Note: the PDK is modified. The flow below ran on IHP SG13G2 with a modified .lib file, in which the cells' delays, pin capacitances and power were randomly rescaled. The results are therefore not those of the original IHP SG13G2. The other PDK files (.lef, .gds, wire RC) are unchanged.

<file path="src/rtl/parity_pkg.sv">
`default_nettype none
// ============================================================================
// Module      : parity_pkg
// Description : Shared FSM state encoding and constants for parity_frame_check
// Revision    : 1.0 - initial release
// ============================================================================
package parity_pkg;

  // Frame FSM: no beat yet / mid-frame / result waiting for the consumer
  typedef enum logic [1:0] {
    IDLE  = 2'd0,
    ACCUM = 2'd1,
    HOLD  = 2'd2
  } state_t;

  // Width of the optional error counter
  localparam int ERR_CNT_W = 16;

endpackage
`default_nettype wire

</file>
<file path="src/rtl/word_parity.sv">
`default_nettype none
// ============================================================================
// Module      : word_parity
// Description : Combinational reduction-XOR (even parity) of one data word
// Revision    : 1.0 - initial release
// ============================================================================
module word_parity #(
  parameter int N = 8
) (
  input  logic [N-1:0] word,
  output logic         par
);

  assign par = ^word;

endmodule
`default_nettype wire

</file>
<file path="src/rtl/parity_frame_check.sv">
`default_nettype none
// ============================================================================
// Module      : parity_frame_check
// Description : Accumulates parity over FRAME_LEN data beats, compares the
//               generated frame parity with the received parity bit and
//               holds the result until the consumer accepts it.
//               Optional macro PARITY_ERR_CNT_EN adds a saturating 16-bit
//               count of accepted results that carried a parity error.
// Revision    : 1.0 - initial release
// ============================================================================
module parity_frame_check
  import parity_pkg::*;
#(
  parameter int N         = 8,
  parameter int FRAME_LEN = 4,
  parameter int ODD       = 0
) (
  input  logic                 clk,
  input  logic                 rst,
  input  logic                 in_valid,
  output logic                 in_ready,
  input  logic [N-1:0]         din,
  input  logic                 din_par,
  input  logic                 flush,
  output logic                 out_valid,
  input  logic                 out_ready,
  output logic                 dout,
`ifdef PARITY_ERR_CNT_EN
  output logic                 err,
  output logic [ERR_CNT_W-1:0] err_cnt
`else
  output logic                 err
`endif
);

  localparam int       CNT_W    = (FRAME_LEN > 1) ? $clog2(FRAME_LEN) : 1;
  localparam logic [CNT_W-1:0] LAST_CNT = CNT_W'(FRAME_LEN - 1);
  localparam logic     ODD_BIT  = (ODD != 0);

  state_t           state;
  logic [CNT_W-1:0] cnt;
  logic             acc;
  logic             beat_par;
  logic             acc_next;
  logic             gen_par;
  logic             accept;
  logic             last_beat;

  word_parity #(.N(N)) u_word_parity (
    .word (din),
    .par  (beat_par)
  );

  // Running parity including the current beat, and final sense-adjusted bit
  assign acc_next  = acc ^ beat_par;
  assign gen_par   = acc_next ^ ODD_BIT;
  assign in_ready  = (state != HOLD);
  assign accept    = in_valid && in_ready;
  assign last_beat = (cnt == LAST_CNT);

  // Frame FSM with registered result outputs; rst beats flush beats handshakes
  always_ff @(posedge clk) begin
    if (rst) begin
      state     <= IDLE;
      cnt       <= '0;
      acc       <= 1'b0;
      out_valid <= 1'b0;
      dout      <= 1'b0;
      err       <= 1'b0;
    end else if (flush) begin
      state     <= IDLE;
      cnt       <= '0;
      acc       <= 1'b0;
      out_valid <= 1'b0;
      dout      <= 1'b0;
      err       <= 1'b0;
    end else begin
      case (state)
        IDLE, ACCUM: begin
          if (accept) begin
            if (last_beat) begin
              state     <= HOLD;
              cnt       <= '0;
              acc       <= 1'b0;
              out_valid <= 1'b1;
              dout      <= gen_par;
              err       <= gen_par ^ din_par;
            end else begin
              state <= ACCUM;
              cnt   <= cnt + 1'b1;
              acc   <= acc_next;
            end
          end
        end
        HOLD: begin
          if (out_ready) begin
            state     <= IDLE;
            out_valid <= 1'b0;
          end
        end
        default: begin
          state     <= IDLE;
          cnt       <= '0;
          acc       <= 1'b0;
          out_valid <= 1'b0;
        end
      endcase
    end
  end

`ifdef PARITY_ERR_CNT_EN
  // Saturating count of delivered results flagged as errors; survives flush
  always_ff @(posedge clk) begin
    if (rst) begin
      err_cnt <= '0;
    end else if (!flush && out_valid && out_ready && err && (err_cnt != '1)) begin
      err_cnt <= err_cnt + 1'b1;
    end
  end
`endif

endmodule
`default_nettype wire

</file>
<file path="config.mk">
export PLATFORM = ihp-sg13g2
export DESIGN_NAME = parity_frame_check
export DESIGN_NICKNAME = d
export VERILOG_FILES = /design/src/rtl/parity_pkg.sv /design/src/rtl/word_parity.sv /design/src/rtl/parity_frame_check.sv
export SDC_FILE = /design/constraint.sdc
export NUM_CORES = 1
export LEC_CHECK = 0
export BUFFER_PORTS_ARGS = -buffer_cell sg13g2_buf_2
export CORE_AREA = 20 20 83 86
export CTS_BUF_LIST = sg13g2_buf_16
export DETAILED_ROUTE_END_ITERATION = 10
export DIE_AREA = 0 0 103 106
export LIB_FILES = /design/modified/sg13g2_stdcell_typ_1p20V_25C.lib
export SYNTH_ARGS = -nofsm -noshare
export SYNTH_HDL_FRONTEND = slang
export SYNTH_SLANG_ARGS = --single-unit
</file>
<file path="constraint.sdc">
create_clock -name clk -period 1.35 [get_ports clk]
set_input_delay 0.27 -clock clk [delete_from_list [all_inputs] [get_ports clk]]
set_output_delay 0.27 -clock clk [all_outputs]
set_load 0.01 [all_outputs]
</file>
<file path="ihp-sg13g2_excerpts/config.mk">
# Excerpt of ihp-sg13g2/config.mk
# The design's config.mk overrides what is set with ?=.
export DONT_USE_CELLS += \
sg13g2_lgcp_1 \
sg13g2_sighold \
sg13g2_slgcp_1 \
sg13g2_dfrbp_2
export IO_PLACER_V ?= Metal2
export IO_PLACER_H ?= Metal3
export MIN_ROUTING_LAYER    ?= Metal2
export MAX_ROUTING_LAYER    ?= Metal5
</file>
<file path="ihp-sg13g2_excerpts/tech.lef">
# Excerpt of ihp-sg13g2/lef/sg13g2_tech.lef
LAYER Metal1
  TYPE ROUTING ;
  DIRECTION HORIZONTAL ;
  PITCH 0.42 ;
  WIDTH 0.16 ;
END Metal1
LAYER Metal2
  TYPE ROUTING ;
  DIRECTION VERTICAL ;
  PITCH 0.48 ;
  WIDTH 0.20 ;
END Metal2
LAYER Metal3
  TYPE ROUTING ;
  DIRECTION HORIZONTAL ;
  PITCH 0.42 ;
  WIDTH 0.20 ;
END Metal3
LAYER Metal4
  TYPE ROUTING ;
  DIRECTION VERTICAL ;
  PITCH 0.48 ;
  WIDTH 0.20 ;
END Metal4
LAYER Metal5
  TYPE ROUTING ;
  DIRECTION HORIZONTAL ;
  PITCH 0.42 ;
  WIDTH 0.20 ;
END Metal5
# Excerpt of ihp-sg13g2/lef/sg13g2_stdcell.lef
SITE CoreSite
  CLASS CORE ;
  SIZE 0.48 BY 3.78 ;
END CoreSite
</file>
<file path="ihp-sg13g2_excerpts/setRC.tcl">
# Excerpt of ihp-sg13g2/setRC.tcl
# Resistance in kohm and capacitance in pF, per um of wire. Final timing uses extracted values instead.
set_layer_rc -layer Metal2 -resistance 2.53519E-03 -capacitance 1.69121E-04
set_layer_rc -layer Metal3 -resistance 1.54329E-03 -capacitance 1.82832E-04
set_layer_rc -layer Metal4 -resistance 6.31424E-04 -capacitance 1.66454E-04
set_layer_rc -layer Metal5 -resistance 6.84051E-04 -capacitance 8.57431E-05
set_wire_rc -signal -resistance 2.07259E-03 -capacitance 1.73072E-04
set_wire_rc -clock -resistance 2.48603E-03 -capacitance 1.44812E-04
</file>
<file path="ihp-sg13g2_excerpts/modified/cells.lib">
/* Modified .lib (not the original IHP SG13G2 values) */
/* Excerpt of the modified library that the flow read. It holds, for a selection of cell families,
   the type with the most total area after synthesis (run 1). It also covers part of the worst setup
   path after layout (run 1). Some of that path's arcs have their delay table, with only the index
   points near the path's slews and loads. The other tables are samples, cut to their first index
   points. Other cells, attributes and tables are omitted. */
/* /design/modified/sg13g2_stdcell_typ_1p20V_25C.lib (modified) */
library (sg13g2_stdcell_typ_1p20V_25C) {
  delay_model : table_lookup;
  capacitive_load_unit (1,pf);
  leakage_power_unit : "1pW";
  time_unit : "1ns";
  voltage_unit : "1V";
  nom_voltage : 1.2;
  power_lut_template (POWER_7x7ds1) {
    variable_1 : input_transition_time;
    variable_2 : total_output_net_capacitance;
  }
  lu_table_template (TIMING_DELAY_7x7ds1) {
    variable_1 : input_net_transition;
    variable_2 : total_output_net_capacitance;
  }
  power_lut_template (passive_POWER_7x1ds1) {
    variable_1 : input_transition_time;
  }
  cell (sg13g2_a21oi_1) {
    area : 9.072;
    cell_leakage_power : 95.0159;
    pin (Y) {
      direction : "output";
      function : "!((A1*A2)+B1)";
      max_capacitance : 0.3;
      timing () {
        related_pin : "A1";
        timing_sense : negative_unate;
        timing_type : combinational;
        cell_rise (TIMING_DELAY_7x7ds1) {
          index_1 ("0.0186, 0.0966, 0.174");
          index_2 ("0.001, 0.0234");
          values ( \
            "0.0328371, 0.125092", \
            "0.0508535, 0.147813", \
            "0.0607156, 0.166916" \
          );
        }
      }
    }
    pin (A1) {
      direction : "input";
      capacitance : 0.0030742;
    }
    pin (A2) {
      direction : "input";
      capacitance : 0.00311048;
    }
    pin (B1) {
      direction : "input";
      capacitance : 0.00293586;
    }
  }
  cell (sg13g2_and3_1) {
    area : 12.7008;
    cell_leakage_power : 133.462;
    pin (X) {
      direction : "output";
      function : "(A*B*C)";
      max_capacitance : 0.3;
      timing () {
        related_pin : "A";
        timing_sense : positive_unate;
        timing_type : combinational;
        cell_rise (TIMING_DELAY_7x7ds1) {
          index_1 ("0.0186, 0.0966");
          index_2 ("0.001, 0.0234");
          values ( \
            "0.0692233, 0.127441", \
            "0.093709, 0.15232" \
          );
        }
      }
    }
    pin (A) {
      direction : "input";
      capacitance : 0.00230751;
    }
    pin (B) {
      direction : "input";
      capacitance : 0.00228811;
    }
    pin (C) {
      direction : "input";
      capacitance : 0.00229546;
    }
  }
  cell (sg13g2_buf_2) {
    area : 9.072;
    pin (X) {
      direction : "output";
      function : "A";
      max_capacitance : 0.6;
      timing () {
        related_pin : "A";
        timing_sense : positive_unate;
        timing_type : combinational;
        cell_fall (TIMING_DELAY_7x7ds1) {
          index_1 ("0.0186, 0.0966, 0.174");
          index_2 ("0.001, 0.0468");
          values ( \
            "0.0457858, 0.091926", \
            "0.0729965, 0.120112", \
            "0.0908865, 0.13943" \
          );
        }
      }
    }
    pin (A) {
      direction : "input";
      capacitance : 0.0024621;
    }
  }
  cell (sg13g2_dfrbpq_1) {
    area : 48.9888;
    cell_leakage_power : 714.722;
    pin (Q) {
      direction : "output";
      function : "IQ";
      max_capacitance : 0.3;
      timing () {
        related_pin : "CLK";
        timing_sense : non_unate;
        timing_type : rising_edge;
        cell_rise (TIMING_DELAY_7x7ds1) {
          index_1 ("0.0186, 0.0966, 0.174");
          index_2 ("0.0234, 0.039, 0.0648");
          values ( \
            "0.194969, 0.233087, 0.296333", \
            "0.228538, 0.266758, 0.329688", \
            "0.25102, 0.28923, 0.352151" \
          );
        }
      }
    }
    pin (CLK) {
      direction : "input";
      capacitance : 0.00229883;
      internal_power () {
        rise_power (passive_POWER_7x1ds1) {
          index_1 ("0.0186, 0.0966, 0.174");
          values ( \
            "0.0109363, 0.0105539, 0.01058" \
          );
        }
      }
    }
    pin (D) {
      direction : "input";
      capacitance : 0.00117828;
    }
    pin (RESET_B) {
      direction : "input";
      capacitance : 0.00422193;
    }
    ff (IQ,IQN) {
      clear : "RESET_B'";
      clocked_on : "CLK";
      next_state : "D";
    }
  }
  cell (sg13g2_inv_1) {
    area : 5.4432;
    cell_leakage_power : 82.5342;
    pin (Y) {
      direction : "output";
      function : "!(A)";
      max_capacitance : 0.3;
      timing () {
        related_pin : "A";
        timing_sense : negative_unate;
        timing_type : combinational;
        cell_fall (TIMING_DELAY_7x7ds1) {
          index_1 ("0.0186, 0.0966, 0.174, 0.3294");
          index_2 ("0.001, 0.0234");
          values ( \
            "0.0202815, 0.0735912", \
            "0.0404779, 0.120207", \
            "0.0514149, 0.154933", \
            "0.0652475, 0.206897" \
          );
        }
      }
    }
    pin (A) {
      direction : "input";
      capacitance : 0.00252336;
    }
  }
  cell (sg13g2_mux2_1) {
    area : 18.144;
    cell_leakage_power : 327.631;
    pin (X) {
      direction : "output";
      function : "(!S*A0)+(S*A1)";
      max_capacitance : 0.3;
      timing () {
        related_pin : "A0";
        timing_sense : positive_unate;
        timing_type : combinational;
        cell_rise (TIMING_DELAY_7x7ds1) {
          index_1 ("0.0186, 0.0966");
          index_2 ("0.001, 0.0234");
          values ( \
            "0.0645429, 0.122237", \
            "0.0935559, 0.151521" \
          );
        }
      }
    }
    pin (A0) {
      direction : "input";
      capacitance : 0.00233566;
    }
    pin (A1) {
      direction : "input";
      capacitance : 0.00242307;
    }
    pin (S) {
      direction : "input";
      capacitance : 0.00424226;
    }
  }
  cell (sg13g2_nand3_1) {
    area : 9.072;
    cell_leakage_power : 122.931;
    pin (Y) {
      direction : "output";
      function : "!(A*B*C)";
      max_capacitance : 0.3;
      timing () {
        related_pin : "A";
        timing_sense : negative_unate;
        timing_type : combinational;
        cell_rise (TIMING_DELAY_7x7ds1) {
          index_1 ("0.0186, 0.0966");
          index_2 ("0.001, 0.0234, 0.039");
          values ( \
            "0.0171645, 0.0598894, 0.0888594", \
            "0.0330271, 0.0886866, 0.118588" \
          );
        }
      }
    }
    pin (A) {
      direction : "input";
      capacitance : 0.00313895;
    }
    pin (B) {
      direction : "input";
      capacitance : 0.00328034;
    }
    pin (C) {
      direction : "input";
      capacitance : 0.0032473;
    }
  }
  cell (sg13g2_nor2_1) {
    area : 7.2576;
    pin (Y) {
      direction : "output";
      function : "!(A+B)";
      max_capacitance : 0.3;
      timing () {
        related_pin : "A";
        timing_sense : negative_unate;
        timing_type : combinational;
        cell_rise (TIMING_DELAY_7x7ds1) {
          index_1 ("0.0186, 0.0966, 0.174");
          index_2 ("0.001, 0.0234");
          values ( \
            "0.0318804, 0.131417", \
            "0.0498641, 0.15507", \
            "0.0596357, 0.175709" \
          );
        }
      }
    }
    pin (A) {
      direction : "input";
      capacitance : 0.00328393;
    }
    pin (B) {
      direction : "input";
      capacitance : 0.00315258;
    }
  }
  cell (sg13g2_nor4_2) {
    area : 21.7728;
    cell_leakage_power : 155.637;
    pin (Y) {
      direction : "output";
      function : "!(A+B+C+D)";
      max_capacitance : 0.6;
    }
    pin (A) {
      direction : "input";
      capacitance : 0.00621959;
    }
    pin (B) {
      direction : "input";
      capacitance : 0.00617453;
    }
    pin (C) {
      direction : "input";
      capacitance : 0.00612582;
    }
    pin (D) {
      direction : "input";
      capacitance : 0.00597669;
    }
  }
  cell (sg13g2_o21ai_1) {
    area : 9.072;
    cell_leakage_power : 134.238;
    pin (Y) {
      direction : "output";
      function : "!((A1+A2)*B1)";
      max_capacitance : 0.3;
      timing () {
        related_pin : "A1";
        timing_sense : negative_unate;
        timing_type : combinational;
        cell_rise (TIMING_DELAY_7x7ds1) {
          index_1 ("0.0186, 0.0966");
          index_2 ("0.001, 0.0234");
          values ( \
            "0.0601573, 0.201264", \
            "0.0858135, 0.230429" \
          );
        }
      }
      internal_power () {
        related_pin : "B1";
        rise_power (POWER_7x7ds1) {
          index_1 ("0.0186, 0.0966");
          index_2 ("0.001, 0.0234");
          values ( \
            "0.00148448, 0.00193465", \
            "0.00135005, 0.00172776" \
          );
        }
      }
    }
    pin (A1) {
      direction : "input";
      capacitance : 0.00343898;
    }
    pin (A2) {
      direction : "input";
      capacitance : 0.00340741;
    }
    pin (B1) {
      direction : "input";
      capacitance : 0.00327382;
    }
  }
  cell (sg13g2_or2_1) {
    area : 9.072;
    cell_leakage_power : 103.406;
    pin (X) {
      direction : "output";
      function : "(A+B)";
      max_capacitance : 0.3;
      timing () {
        related_pin : "A";
        timing_sense : positive_unate;
        timing_type : combinational;
        cell_rise (TIMING_DELAY_7x7ds1) {
          index_1 ("0.0186, 0.0966");
          index_2 ("0.001, 0.0234, 0.039");
          values ( \
            "0.0479117, 0.10399, 0.140908", \
            "0.0795008, 0.136024, 0.172987" \
          );
        }
      }
    }
    pin (A) {
      direction : "input";
      capacitance : 0.00244406;
    }
    pin (B) {
      direction : "input";
      capacitance : 0.00227415;
    }
  }
  cell (sg13g2_tiehi) {
    area : 7.2576;
    cell_leakage_power : 46.4529;
    pin (L_HI) {
      direction : "output";
      function : "1";
    }
  }
  cell (sg13g2_xnor2_1) {
    area : 14.5152;
    cell_leakage_power : 235.668;
    pin (Y) {
      direction : "output";
      function : "!(A^B)";
      max_capacitance : 0.3;
      timing () {
        related_pin : "A";
        timing_sense : non_unate;
        timing_type : combinational;
        cell_rise (TIMING_DELAY_7x7ds1) {
          index_1 ("0.0186, 0.0966");
          index_2 ("0.001, 0.0234, 0.039");
          values ( \
            "0.0326377, 0.111849, 0.165808", \
            "0.0491627, 0.13115, 0.185327" \
          );
        }
      }
      internal_power () {
        related_pin : "B";
        rise_power (POWER_7x7ds1) {
          index_1 ("0.0186, 0.0966");
          index_2 ("0.001, 0.0234, 0.039");
          values ( \
            "0.00930695, 0.00926827, 0.00905712", \
            "0.00891244, 0.00909689, 0.00905207" \
          );
        }
      }
    }
    pin (A) {
      direction : "input";
      capacitance : 0.00410391;
    }
    pin (B) {
      direction : "input";
      capacitance : 0.00371447;
    }
  }
}
</file>
(results with the modified .lib)
The excerpt's cells in the synthesized netlist (run 1)

Cells by type:

| cell                          | number | area (um^2) |
|---|---|---|
| dfrbpq_1                      | 8      | 391.9 |
| xnor2_1                       | 7      | 101.6 |
| o21ai_1                       | 5      | 45.4 |
| nor4_2                        | 2      | 43.5 |
| nand3_1                       | 4      | 36.3 |
| nor2_1                        | 5      | 36.3 |
| a21oi_1                       | 3      | 27.2 |
| and3_1                        | 2      | 25.4 |
| inv_1                         | 4      | 21.8 |
| mux2_1                        | 1      | 18.1 |
| or2_1                         | 2      | 18.1 |
| tiehi                         | 1      | 7.3 |
| types not in the excerpt (10) | 14     | 146.9 |
| total                         | 58     | 919.9 |

Slew, load and delay along the final worst setup path (run 1)

Extracted parasitics: loads include the wires, and delays are computed at the effective capacitance, not at the whole load.

Kind: register -> output
Launch clock arrival: 0.0864 ns

Arcs:

| cell     | timing arc | edges        | wire delay to the input (ns) | input slew (ns) | load capacitance (pF) | cell delay (ns) |
|---|---|---|---|---|---|---|
| dfrbpq_1 | CLK -> Q   | rise -> rise | 0.0000                       | 0.0140          | 0.0320                | 0.2138 |
| inv_1    | A -> Y     | rise -> fall | 0.0006                       | 0.1192          | 0.0097                | 0.0774 |
| nor2_1   | A -> Y     | fall -> rise | 0.0001                       | 0.0549          | 0.0182                | 0.1184 |
| inv_1    | A -> Y     | rise -> fall | 0.0002                       | 0.1265          | 0.0028                | 0.0518 |
| buf_2    | A -> X     | fall -> fall | 0.0000                       | 0.0348          | 0.0127                | 0.0632 |

Arrival: 0.6120 ns
Data required time: 1.0800 ns
Slack: 0.4680 ns

(results with the modified .lib)
==> results of run 1 <==
==> power by group <==
| part | total [mW] | internal [mW] | switching (mW) |
|---|---|---|---|
| combinational | 0.0711 | 0.0371 | 0.0340 |
| clock | 0.435 | 0.355 | 0.0801 |
| sequential | 0.331 | 0.327 | 0.00384 |
| total | 0.837 | 0.719 | 0.118 |
==> tightest hold or removal path, delay by kind of cell (launching register included) <==
family / cells / cell delay, ns
AOI/OAI and AO/OA: 1 / 0.03
DFF: 1 / 0.15
and+or+nand+nor: 1 / 0.03
==> layout make-up <==
cell class | instances | share of cell area, %
Sequential cell | 8 | 31.1
Clock buffer | 3 | 10.8
Inverter | 4 | 1.73
Timing Repair Buffer | 17 | 12.2
Tie cell | 8 | 4.60
Multi-Input combinational cell | 45 | 39.6
==> through the flow <==
step	utilization, %	instances	cell area, um^2	power, mW
2_1_floorplan	-	65	971	0.380
3_3_place_gp	29.8	82	1120	0.401
3_5_place_dp	29.8	82	1120	0.403
4_1_cts	33.4	85	1260	0.842
5_1_grt	33.4	85	1260	0.863
6_report	33.4	85	1260	0.837
==> layout by cell type, fill, tap and decap left out <==
| master | instances |
|---|---|
| a21o_1 | 1 |
| a21oi_1 | 3 |
| a221oi_1 | 1 |
| a22oi_1 | 1 |
| and2_1 | 1 |
| and3_1 | 2 |
| buf_16 | 3 |
| buf_2 | 17 |
| dfrbpq_1 | 8 |
| inv_1 | 4 |
| mux2_1 | 1 |
| nand2_1 | 3 |
| nand2b_1 | 1 |
| nand3_1 | 4 |
| nand3b_1 | 1 |
| nor2_1 | 5 |
| nor2b_1 | 1 |
| nor3_1 | 2 |
| nor4_2 | 2 |
| o21ai_1 | 5 |
| or2_1 | 2 |
| tiehi | 8 |
| xnor2_1 | 7 |
| xor2_1 | 2 |
==> flip-flops by register name, summed over array words and instances (netlist names) <==
| register | cells |
|---|---|
| cnt | 2 |
| state | 2 |
| acc | 1 |
| dout | 1 |
| err | 1 |
| out_valid | 1 |
==> per-layer routing <==
| metal | vias to the layer above | wire length, um | GRT usage (%) |
|---|---|---|---|
| Metal1 | 252 | - | - |
| Metal3 | 6 | 705 | 3.42 |
| Metal4 | 0 | 11 | 0 |
| Metal5 | - | 0 | 0 |
| Metal2 | 184 | 1120 | 8.32 |
==> final timing paths <==
kind,end,start
min reg2reg,dout,dout
max reg2reg,err,state[1]
max,in_ready,state[1]
min,dout,dout
==> cell families (layout without fill, tap and decap cells) <==
kind of cell              count (synthesis)  after routing  synth area share, %
buffers and inverters                     4             24                 2.37
other                                     1              8                0.789
and+or+nand+nor                          24             24                 26.0
DFF                                       8              8                 42.6
AOI/OAI and AO/OA                        11             11                 12.0
xor gates and xnor gates                  9              9                 14.2
muxes                                     1              1                 1.97
==> run metrics, run 1 <==
crit path DAT 0.61 ns; area of the multi-input gates 499 um^2; worst setup margin 0.468 ns; first-pass GRT wire length 3050 um; Netlist cell types 22; antenna violations before repair 0; setup violators final 0; via/cell ratio 5.20; WHS 0.237 ns; Top FF cell, synth dfrbpq_1; final hold violation count 0; CTS Root Cell buf_16; CTS tree done; Remaining DRCs 0; number of buffers created by CTS 3; H-tree Lvls 1; clock sink total 8; Layout area overhead 37.1%; sum of negative setup slack 0 ns; Worst-path clk slew 0.01 ns; final max-slew violation count 0; share of cells above drive strength 1 25.9%; reg2reg setup slack 0.60 ns; CTS Hold Bufs 0; post-synthesis sequential area ratio 42.6%; Slew headroom 93.9%; post-DR wirelength/cell 21.6 um; Peak Freq 1130 MHz; period utilisation layout 65.3%; Power Dens Cells 664 nW/um^2; DR iter-0 viols 31; vias in the first global route 459; via count 442; post-synth top area share 42.6%; largest net degree at the start of global routing 8; Skew-Pair Late Insertion Delay 0.09 ns; syn_area_per_cell 15.9 um^2; R2R depth 5; Worst Setup End Kind output pin; Synth area leader dfrbpq_1; num ports 18; peak supply drop 3.29 mV; Crit path depth 4; core area 3770 um^2; top post-synthesis cells by count dfrbpq_1, xnor2_1, nor2_1, o21ai_1; RSZ-0062 raised after global routing no; Mapped Cells 58; CP Launch Type flip-flop; CP top delay family flip-flops; Max stage delay on crit path 0.21 ns; cell repeated most along the worst path inv_1; n_taps 0; die width 103 um; hold path depth 2; Post-DP HPWL 1490 um; ranking of synthesized cells by area dfrbpq_1, xnor2_1, o21ai_1; DIE HEIGHT 106 um; crit path buf inv count 3; Final ANT Viol Nets 0; Crit Path Class flip-flop to output pin; Final Wtd Congestion 0.551; P_leak 138 nW; Ys Warns 1; register area 392 um^2; Required @ worst endpoint 1.08 ns; Resized cells post-CTS 0; row count 16; I/O Buffers 17; Post-CTS Setup Inserts 0; worst hold path type flip-flop to flip-flop; # diodes 0; crit-path cells inv_1, nor2_1, inv_1, buf_2; crit path time final 0.882 ns; CP max-delay cell dfrbpq_1; gr ovfl total 0; outcome complete, no violations; Place WS 0.466 ns; Syn Std Cell Area 920 um^2; clk_skew 0.000340 ns; Fill cells 254; worst-margin pin slew 0.152 ns; Longest Clk Path Bufs 2; Final nets 101; GRT Util Overall 2.75%; DIE AREA 10,900 um^2; crit path max fanout 7; pins over their fanout limit 0; max_cap viols 0; Initial Util 24.4%; iteration count of the initial detailed-routing pass 4; final wirelength 1830 um; most common cell in the netlist dfrbpq_1; #FFs+latches synth 8
Power figures use the tool's default switching activity.
==> run 2: changes to the inputs <==
==> constraint.sdc (replaced) <==
create_clock -name clk -period 0.8 [get_ports clk]
set_input_delay 0.16 -clock clk [delete_from_list [all_inputs] [get_ports clk]]
set_output_delay 0.16 -clock clk [all_outputs]
set_load 0.01 [all_outputs]
(results with the modified .lib)
==> run 2 against run 1 <==
Against the previous run: first-iteration DRC count decreased by 19%; critical path depth increased by 1; largest power group unchanged; cell count increased by 5.9%; global-route usage barely moved; count of clock-buffer cells in the layout unchanged.
==> run metrics, run 2 (synthesis results as in run 1) <==
vias in the first global route 473; n_taps 0; pins over their fanout limit 0; CTS Hold Bufs 0; sum of negative setup slack 0 ns; Slew headroom 93.6%; DIE HEIGHT 106 um; final hold violation count 0; Layout Cells excl Fill 90; crit path time final 0.674 ns; gr ovfl total 0; num ports 18; core area 3770 um^2; Place WS 0.0606 ns; CTS Root Cell buf_16; most frequent cells in the layout buf_2, dfrbpq_1, tiehi; DR iter-0 viols 25; Power, Total 1.42 mW; Critical R2R Launch state[1]; area of the multi-input gates 499 um^2; Final nets 106; DIE AREA 10,900 um^2; Fill cells 260; via/cell ratio 4.99; first-pass GRT wire length 3000 um; Power Dens Cells 1090 nW/um^2; HP Start out_ready; Required @ worst endpoint 0.78 ns; I/O Buffers 17; # placed instances 87; RSZ-0062 raised after global routing no; crit path max fanout 3; Peak Freq 1480 MHz; post-DR wirelength/cell 19.8 um; clk_skew 0.000543 ns; period utilisation layout 84.2%; register area 392 um^2; # diodes 0; Resized cells post-CTS 0; iteration count of the initial detailed-routing pass 4; worst setup margin 0.126 ns; Final ANT Viol Nets 0; Longest Clk Path Bufs 2; clock sink total 8; worst-margin pin slew 0.161 ns; Worst Setup End Kind flip-flop; antenna violations before repair 0; Layout area overhead 41.0%; max_cap viols 0; Post-DP HPWL 1520 um; row count 16; worst hold endpoint state[1]; CP Launch Type flip-flop; Post-CTS Setup Inserts 0; hold path depth 3; final max-slew violation count 0; Crit Path Class flip-flop to flip-flop; Remaining DRCs 0; reg2reg setup slack 0.13 ns; Final Wtd Congestion 0.550; GRT Util Overall 2.74%; outcome complete, no violations; FF-to-FF End err; number of buffers created by CTS 3; via count 449; H-tree Lvls 1; CTS tree done; Skew-Pair Late Insertion Delay 0.09 ns; Initial Util 24.4%; share of cells above drive strength 1 24.4%; Largest regs cnt x2, state x2; final wirelength 1780 um; commonest non-fill, non-tap cell in the layout buf_2; die width 103 um; worst hold path type input port to flip-flop; largest net degree at the start of global routing 7; P_leak 136 nW; peak supply drop 3.01 mV; R2R depth 5; crit path DAT 0.66 ns; Worst-path clk slew 0.01 ns; setup violators final 0
## run 2: cell count changes in the layout (fill, tap and decap cells not counted), sizes merged
cell	change
buf	+5
## run 2: how the worst max path moves through the flow
stage,slack [ns],end,startpoint,cells past startpoint
2_1_floorplan,0.11,err,din[7],5
3_3_place_gp,0.07,err,din[4],6
3_5_place_dp,0.06,err,din[4],6
4_1_cts,0.12,in_ready,state[1],4
5_1_grt,0.06,err,state[1],5
6_report,0.13,err,state[1],5
## run 2: per-layer routing
metal	GRT usage [%]	wire [um]	vias up
Metal4	0	36	0
Metal2	7.91	1020	179
Metal3	3.69	719	8
Metal5	0	0	-
Metal1	-	-	262
## run 2: cell type report
class	instances	area share, %
tie cells	8	4.48
inverters	4	1.68
multi-input cells	45	38.5
repair buffers	22	14.7
flip-flops and latches	8	30.2
clock buffers	3	10.5
## run 2: worst max-delay path, cell delays in order (launching register included)
cell	delay, ns
dfrbpq_1	0.15
nand3b_1	0.10
or2_1	0.13
nor3_1	0.08
and2_1	0.08
nor4_2	0.03
## run 2: power breakdown
group,internal (mW),switching [mW]
Clock,0.599,0.134
Combinational,0.0685,0.0617
Sequential,0.551,0.00422
Total,1.22,0.200
## run 2: per-stage QoR
step | util [%] | area [um^2] | hold slack (ns)
2_1_floorplan | - | 971 | 0.227
3_3_place_gp | 30.8 | 1160 | 0.231
3_5_place_dp | 30.8 | 1160 | 0.237
4_1_cts | 34.4 | 1300 | 0.226
5_1_grt | 34.4 | 1300 | 0.241
6_report | 34.4 | 1300 | 0.229
==> run 3: changes to the inputs <==
--- a/config.mk
+++ b/config.mk
@@ -5,6 +5,7 @@
 export SDC_FILE = /design/constraint.sdc
 export NUM_CORES = 1
 export LEC_CHECK = 0
+export ABC_AREA = 1
 export BUFFER_PORTS_ARGS = -buffer_cell sg13g2_buf_2
 export CORE_AREA = 20 20 83 86
 export CTS_BUF_LIST = sg13g2_buf_16
(results with the modified .lib)
==> run 3 against run 2 <==
Against the previous run: power shrank 1.0%; largest power group unchanged; clock power barely moved; register-to-register slack better by 0.05 ns; first-iteration DRC count is 60% lower.
==> run metrics, run 3 <==
Syn Std Cell Area 833 um^2; DIE HEIGHT 106 um; Top FF cell, synth dfrbpq_1; GRT Util Overall 2.47%; most frequent cells in the layout buf_2, inv_1, xnor2_1; DR iter-0 viols 10; Required @ worst endpoint 0.78 ns; number of buffers created by CTS 3; die width 103 um; Initial Util 22.1%; commonest non-fill, non-tap cell in the layout buf_2; Layout area overhead 41.8%; reg2reg setup slack 0.17 ns; antenna violations before repair 0; Post-DP HPWL 1430 um; final wirelength 1640 um; worst hold path type input port to flip-flop; Post-CTS Setup Inserts 0; Fill cells 267; Layout Cells excl Fill 85; Final Wtd Congestion 0.531; peak supply drop 9.47 mV; CTS tree done; H-tree Lvls 1; share of cells above drive strength 1 27.1%; vias in the first global route 442; post-synth top area share 47.1%; Longest Clk Path Bufs 2; top post-synthesis cells by count inv_1, xnor2_1, dfrbpq_1; Final ANT Viol Nets 0; row count 16; via count 381; ranking of synthesized cells by area dfrbpq_1, xnor2_1, a21oi_1; setup violators final 0; period utilisation layout 78.6%; CP Launch Type flip-flop; CTS Hold Bufs 0; num ports 18; Slew headroom 94.6%; Crit Path Class flip-flop to flip-flop; Worst-path clk slew 0.01 ns; clock sink total 8; core area 3770 um^2; P_leak 141 nW; clk_skew 0.000231 ns; Resized cells post-CTS 0; outcome complete, no violations; #FFs+latches synth 8; Final nets 101; # diodes 0; first-pass GRT wire length 2670 um; RSZ-0062 raised after global routing no; CTS Root Cell buf_16; worst-margin pin slew 0.136 ns; syn_area_per_cell 14.6 um^2; DIE AREA 10,900 um^2; Remaining DRCs 0; sum of negative setup slack 0 ns; pins over their fanout limit 0; crit path time final 0.629 ns; Power, Total 1.40 mW; # placed instances 82; Worst Setup End Kind flip-flop; Largest regs cnt x2, state x2; largest net degree at the start of global routing 5; iteration count of the initial detailed-routing pass 3; Ys Warns 1; gr ovfl total 0; crit path max fanout 4; Peak Freq 1590 MHz; via/cell ratio 4.48; post-DR wirelength/cell 19.3 um; final hold violation count 0; Netlist cell types 12; post-synthesis sequential area ratio 47.1%; n_taps 0; Skew-Pair Late Insertion Delay 0.09 ns; Synth area leader dfrbpq_1; Mapped Cells 57; max_cap viols 0; Power Dens Cells 1190 nW/um^2; I/O Buffers 17; final max-slew violation count 0; crit path DAT 0.61 ns
-- run 3: cell type report --
| cell class | count | area [um^2] | area share (%) |
|---|---|---|---|
| clock buffer | 3 | 136 | 11.5 |
| inverter | 10 | 59.9 | 5.07 |
| multi-input combinational | 38 | 374 | 31.6 |
| sequential | 8 | 392 | 33.2 |
| tie | 8 | 58.1 | 4.92 |
| timing repair buffer | 18 | 161 | 13.7 |
-- run 3: worst max-delay path, stage by stage (launching register included) --
cell and delay [ns]:
dfrbpq_1 0.18, inv_1 0.06, o21ai_1 0.14, inv_1 0.07, nor2_1 0.05, nor3_1 0.03
-- run 3: logic make-up (layout without fill, tap and decap cells) --
logic type	Yosys count	count (layout)	share of synthesized area, %
and+or+nand+nor	17	17	16.1
xor gates and xnor gates	9	9	15.7
DFF	8	8	47.1
AOI/OAI and AO/OA	12	12	13.1
buffers and inverters	10	31	7.19
other	1	8	0.871
-- run 3: per-stage QoR --
step | cell area (um^2) | hold WS (ns) | util (%) | setup WS [ns]
2_1_floorplan | 884 | 0.218 | - | 0.230
3_3_place_gp | 1050 | 0.228 | 27.7 | 0.147
3_5_place_dp | 1050 | 0.234 | 27.7 | 0.122
4_1_cts | 1180 | 0.221 | 31.3 | 0.172
5_1_grt | 1180 | 0.235 | 31.3 | 0.0929
6_report | 1180 | 0.221 | 31.3 | 0.171
-- run 3: per-layer routing --
| layer | vias to the layer above | global-route usage (%) | wire [um] |
|---|---|---|---|
| Metal1 | 232 | - | - |
| Metal2 | 147 | 5.52 | 759 |
| Metal3 | 2 | 4.48 | 863 |
| Metal4 | 0 | 0 | 15 |
| Metal5 | - | 0 | 0 |
-- run 3: report_power, final --
group | internal, mW | switching, mW
Sequential | 0.551 | 0.00410
Combinational | 0.0658 | 0.0506
Clock | 0.599 | 0.134
-- run 3: path summary, 6_finish.rpt --
| path | from | endpoint | depth (start not counted) |
|---|---|---|---|
| worst max register to register | state[1] | cnt[1] | 5 |
| worst min register to register | out_valid | out_valid | 2 |
| worst min-delay path | din_par | err | 3 |
| worst max-delay path | state[1] | cnt[1] | 5 |
